## src/rtl/bus_mux_pipe.sv

```systemverilog
// One-hot selected bus multiplexer with a single registered output slot and
// valid/ready handshake. Define BUS_MUX_ERRCNT_EN to enable the illegal-select counter.
module bus_mux_pipe #(
  parameter int DATA_W  = 16,
  parameter int NUM_SRC = 10,
  parameter int CNT_W   = 4
) (
  input  logic                        clock,
  input  logic                        resetn,
  input  logic [NUM_SRC*DATA_W-1:0]   src_data,
  input  logic [NUM_SRC-1:0]          sel,
  input  logic                        sel_valid,
  output logic                        in_ready,
  output logic [DATA_W-1:0]           out_data,
  output logic [$clog2(NUM_SRC)-1:0]  out_idx,
  output logic                        out_valid,
  input  logic                        out_ready,
  input  logic                        err_clr,
  output logic                        err_flag,
  output logic [CNT_W-1:0]            err_count
);

  localparam int IDX_W = $clog2(NUM_SRC);

  typedef enum logic {
    EMPTY = 1'b0,
    FULL  = 1'b1
  } state_t;

  state_t             stateQ;
  state_t             stateD;
  logic               accept;
  logic               selLegal;
  logic               legalAcc;
  logic               illegalAcc;
  logic [IDX_W-1:0]   selIdx;
  logic [DATA_W-1:0]  selWord;
  logic [DATA_W-1:0]  dataQ;
  logic [IDX_W-1:0]   idxQ;
  logic               errFlagQ;

  assign out_valid  = (stateQ == FULL);
  assign in_ready   = !out_valid || out_ready;
  assign accept     = sel_valid && in_ready;
  assign selLegal   = ($countones(sel) == 1);
  assign legalAcc   = accept && selLegal;
  assign illegalAcc = accept && !selLegal;

  // Encoder and AND-OR mux; results are only consumed when sel is one-hot.
  always_comb begin
    selIdx  = '0;
    selWord = '0;
    for (int k = 0; k < NUM_SRC; k++) begin
      if (sel[k]) begin
        selIdx  = selIdx | IDX_W'(k);
        selWord = selWord | src_data[k*DATA_W +: DATA_W];
      end
    end
  end

  always_ff @(posedge clock) begin
    if (!resetn) begin
      stateQ <= EMPTY;
    end else begin
      stateQ <= stateD;
    end
  end

  // A full slot with out_ready low is a stall; any non-reloading exit empties it.
  always_comb begin
    stateD = stateQ;
    case (stateQ)
      EMPTY: begin
        if (legalAcc) begin
          stateD = FULL;
        end
      end
      FULL: begin
        if (out_ready) begin
          stateD = legalAcc ? FULL : EMPTY;
        end
      end
      default: stateD = EMPTY;
    endcase
  end

  always_ff @(posedge clock) begin
    if (!resetn) begin
      dataQ <= '0;
      idxQ  <= '0;
    end else if (legalAcc) begin
      dataQ <= selWord;
      idxQ  <= selIdx;
    end
  end

  assign out_data = dataQ;
  assign out_idx  = idxQ;

  // A clear that coincides with an illegal accept leaves the new error visible.
  always_ff @(posedge clock) begin
    if (!resetn) begin
      errFlagQ <= 1'b0;
    end else if (err_clr) begin
      errFlagQ <= illegalAcc;
    end else if (illegalAcc) begin
      errFlagQ <= 1'b1;
    end
  end

  assign err_flag = errFlagQ;

`ifdef BUS_MUX_ERRCNT_EN
  localparam logic [CNT_W-1:0] CNT_MAX = '1;

  logic [CNT_W-1:0] errCntQ;

  always_ff @(posedge clock) begin
    if (!resetn) begin
      errCntQ <= '0;
    end else if (err_clr) begin
      errCntQ <= illegalAcc ? CNT_W'(1) : '0;
    end else if (illegalAcc && (errCntQ != CNT_MAX)) begin
      errCntQ <= errCntQ + CNT_W'(1);
    end
  end

  assign err_count = errCntQ;
`else
  assign err_count = '0;
`endif

endmodule

```

## config.mk

```make
export PLATFORM = ihp-sg13g2
export DESIGN_NAME = bus_mux_pipe
export DESIGN_NICKNAME = d
export VERILOG_FILES = /design/src/rtl/bus_mux_pipe.sv
export SDC_FILE = /design/constraint.sdc
export NUM_CORES = 1
export LEC_CHECK = 0
export BUFFER_PORTS_ARGS = -buffer_cell sg13g2_buf_4
export CORE_MARGIN = 20
export CORE_UTILIZATION = 27
export CTS_BUF_LIST = sg13g2_buf_4
export CTS_CLUSTER_SIZE = 7
export DETAILED_ROUTE_END_ITERATION = 7
export PLACE_DENSITY = 0.64
export SYNTH_ARGS = -nofsm -noshare
export SYNTH_HDL_FRONTEND = slang
export SYNTH_SLANG_ARGS = --single-unit
```

## constraint.sdc

```tcl
create_clock -name clock -period 1.77 [get_ports clock]
set_clock_uncertainty 0.05 [all_clocks]
set_input_delay 0.0885 -clock clock [delete_from_list [all_inputs] [get_ports clock]]
set_output_delay 0.0885 -clock clock [all_outputs]
set_load 0.1 [all_outputs]
```

# Word level (Yosys, flattened, before mapping)
# Index checks and enable logic that the tools add are counted.
# totals
reg_bits	22
out_inout_bits	27
# op_classes
add_sub_neg	9
n_eq_ne	1
muxes	24
bitwise	10
n_reduce_logical	7
# op_table
op	n
2-to-1 mux 16 bit	10
bitwise OR 16 bit	9
2-to-1 mux 3 bit	4
adder 1 x 1 -> 2 bit	5
2-to-1 mux 4 bit	2
adder 2 x 2 -> 3 bit	2
adder 4 x 2 -> 5 bit	1
equality test 5 x 1 -> 1 bit (second input constant)	1
2-to-1 mux 1 bit	5
adder 3 x 3 -> 4 bit	1
2-to-1 mux 2 bit	2
logical AND 1 bit	3
logical NOT 1 bit	2
case mux 1 bit (2 select lines)	1
nonzero test 2 bit	1
logical OR 1 bit	1
inverter 1 bit	1

# Logic depth before layout (Yosys ltp)
# logic_depth
ltp_word	19
ltp_mapped	10
depth_no_buf	6

# Worst setup path after synthesis
# OpenSTA, ideal clock, no wires.
# synth_path
path_kind	reg2reg
from	register stateQ, in the netlist out_valid
to	register dataQ[10], in the netlist out_data[10]
setup_time_ps	129
arrival_time_ps	1823
t_required_ps	1591
setup_slack_ps	-232
stages_incl_launch_ff	9
period_less_slack_ps	2002
path_cell_list	dfrbpq_1 -> nand2b_1 -> and2_1 -> and3_1 -> buf_4 -> and2_1 -> buf_8 -> buf_16 -> o21ai_1
# synth_between
elab_chain_cells	4
# synth_rtl
element	line_no	text
start, declared	30	state_t stateQ;
start signal, assigned	65	stateQ <= stateD;
logical NOT 1 bit	43	assign in_ready = !out_valid || out_ready;
logical OR 1 bit	43	
named net in_ready	13	output logic in_ready,
logical AND 1 bit	44	assign accept = sel_valid && in_ready;
logical AND 1 bit	46	assign legalAcc = accept && selLegal;
end signal, assigned	92	dataQ <= selWord;
end, declared	38	logic [DATA_W-1:0] dataQ;
# The timed path passes the listed nets, and every way through them passes these cells.
# A chain may end at the register's enable or synchronous reset.

# Final worst setup path
# layout_path
from	input port sel[0]
to	register dataQ[11], in the netlist out_data[11]
# layout_between
elab_chain_cells	19
elab_cells_between_ends	25
cone_classes	add/sub: 4; eq/ne: 1; mux: 10; bitwise: 9; reduce/logical: 1
# layout_rtl
element	line_no	text
start, declared	11	input logic [NUM_SRC-1:0] sel,
2-to-1 mux 16 bit	54	if (sel[k]) begin
bitwise OR 16 bit	56	selWord = selWord | src_data[k*DATA_W +: DATA_W];
2-to-1 mux 16 bit	54	
bitwise OR 16 bit	56	
2-to-1 mux 16 bit	54	
bitwise OR 16 bit	56	
2-to-1 mux 16 bit	54	
bitwise OR 16 bit	56	
(+3 left out)	n/a	
bitwise OR 16 bit	56	
2-to-1 mux 16 bit	54	
bitwise OR 16 bit	56	
2-to-1 mux 16 bit	54	
bitwise OR 16 bit	56	
2-to-1 mux 16 bit	54	
bitwise OR 16 bit	56	
2-to-1 mux 16 bit	54	
# Parallel ways exist; a longest one is shown, timed or not.

==> results.cfg <==
[global_route]
grt_pass1_vias = 3194
grt_max_degree = 9
antenna_found_initial = 0
grt_pass1_wl_mm = 24.3
grt_overflow = 0
grt_use_total_pct = 9.46

[die]
design.core.area_um2 = 12600
die_y_um = 155
tap_cells = 0
die_w_um = 155
io_pins = 202
initial_core_util_pct = 28.4
dieArea_um2 = 24100
fp-row-count = 29

[sta]
hold_ws_ns = 0.0530
period_needed_ns = 1.34
worst_slew_pin_slew_ns = 0.217
setup_viol = 0
fin_ws_ns = 0.432
rsz0062_at_grt = false
max_freq_ghz = 0.748
slew_headroom_pct = 91.3
finalMaxSlewViolations = 0
fin_crit_sh_pct = 75.6
fanout_violations = 0
hold_viol_final = 0

[setup_path]
crit_path_start_kind = input port
crit_path_max_fanout = 8
crit_end = out_data[11]
reg2reg_slack_ns = 0.50
worstPathArrival_ns = 1.35
critPathKind = input port to register
worstRegToRegCells = 7
crit_required_ns = 1.78
crit_path_end_kind = register
crit_start = sel[0]
reg2reg_to = out_data[11]
r2r-start = out_valid

[place]
place_hpwl_mm = 15.3
dp_slack_ns = 0.245
portBuffers = 197
gp_congestion = 0.654
placedCellCount = 491

[yosys]
synthFlopType = dfrbpq_1
ys_top_cells_by_count = a22oi_1, nand4_1, buf_1
netlist_area_um2 = 3580
syn_avg_cell_area_um2 = 13.2
syn_inst = 270
synth_area_leaders = dfrbpq_1, a22oi_1, nand4_1
yosysTopAreaCell = dfrbpq_1
yosys_warnings = 1
synthDistinctLibCells = 26
ys_seq_elements = 22
synth.most_common_cell = a22oi_1
yosysTopAreaCellShare_pct = 30.2
yosysSeqAreaShare_pct = 30.2

[clock_network]
clock_sinks = 22
cts_hold_buf = 0
cts_setup_buffers = 0
root_buffer = buf_4
insertion_delay_ns = 0.19
clock_path_buffers = 2
numCtsBuffers = 5
post_cts_resized = 0
path_clk_slew_ns = 0.05
cts_tree = done
htreeDepth = 2

[final_layout]
area_growth_pct = 84.7
antenna_cells = 0
finalNetCount = 673
drive_above_1_share_pct = 41.3
regArea_um2 = 1080
fin_util_pct = 52.5
final_cells = 499
fillers = 782
multi_input_area_um2 = 2120

[power_and_ir_drop]
power_leakage_nw = 420
ir_worst_vdd_mv = 11.5
p_comb_share_pct = 35.0
p_switching_mw = 0.340
power_frac_seq_pct = 49.3
power_density_nw_per_um2 = 212
switching_share_pct = 24.3
internal-power_mw = 1.06
pwr-share-clk_pct = 15.7
power_mw = 1.40

[hold_path]
hp-start = resetn
hp-class = input port to register

[route]
drc = 0
wl_per_cell_um = 34.2
metal2_length_mm = 8.83
routed_wl_mm = 17.1
viasPerCell = 5.93
dr.pass1.iters = 4
ant_nets = 0
via_count = 2959
metal4_length_um = 445
metal3WireLength_mm = 7.77
drt_iter0_drc = 118

[run_status]
status = completed

[job]
cap_violations = 0
## critical path, stage by stage
cell and delay (ns):
buf_4 0.09, xnor2_1 0.15, a21oi_1 0.10, nor2_1 0.18, and3_1 0.23, buf_2 0.14, buf_1 0.16, nand4_1 0.14
o21ai_1 0.07
## routing by layer
layer,up-vias,track usage [%],part of all wire [%]
Metal1,1507,-,-
Metal2,1372,23.2,52
Metal3,80,15.3,46
Metal4,0,0.328,2.6
Metal5,-,0,0
## sequential cells by signal (all words and copies together), names as in the netlist
| name | flops |
|---|---|
| out_data | 16 |
| out_idx | 4 |
| err_flag | 1 |
| out_valid | 1 |
## power by group through the flow
stage,combinational (mW),sequential (mW),clock (mW)
5_1_grt,0.524,0.690,0.243
3_5_place_dp,0.486,0.699,0
3_3_place_gp,0.481,0.698,0
2_1_floorplan,0.181,0.736,0
4_1_cts,0.487,0.690,0.225
6_report,0.490,0.690,0.220
## logic make-up (layout without fill, tap and decap cells)
family	Yosys count	in the layout	share of synthesized area, %
xor gates and xnor gates	5	5	2.03
DFF	22	22	30.2
AOI/OAI and AO/OA	111	111	32.2
and+or+nand+nor	91	91	24.4
other	2	26	0.406
buffers and inverters	38	243	10.3
muxes	1	1	0.508
## cell type report
cell class                      instances  area share, %
Inverter                                4          0.330
Clock buffer                            5           1.10
Sequential cell                        22           16.3
Multi-Input combinational cell        208           32.1
Timing Repair Buffer                  231           47.0
Clock inverter                          3          0.247
Tie cell                               26           2.86
## worst min path at each step
stage / cells after the start / end
after floorplan: 2 / err_flag
after global placement: 2 / out_idx[2]
after detailed placement: 2 / out_idx[2]
after CTS: 3 / out_idx[0]
after global routing: 3 / out_idx[0]
final: 3 / out_data[0]
## metrics by stage
step / setup TNS, ns / cell area (um2)
global placement: 0 / 6520
floorplan: -0.125 / 3760
detailed placement: 0 / 6520
global route: 0 / 6610
finish: 0 / 6610
CTS: 0 / 6610
## placed cells by master (no fill, tap or decap), drive strengths merged
master  instances
nand3b          2
tiehi          22
nor4            4
nand3           3
nand2          20
inv             7
nand2b          3
nand4          36
dfrbpq         22
xnor2           4
o21ai          24
and3            2
xor2            1
and2           18
a22oi          81
nor2            2
nor3            1
mux2            1
a21oi           6
buf           236
tielo           4
Power figures use the tool's default switching activity.
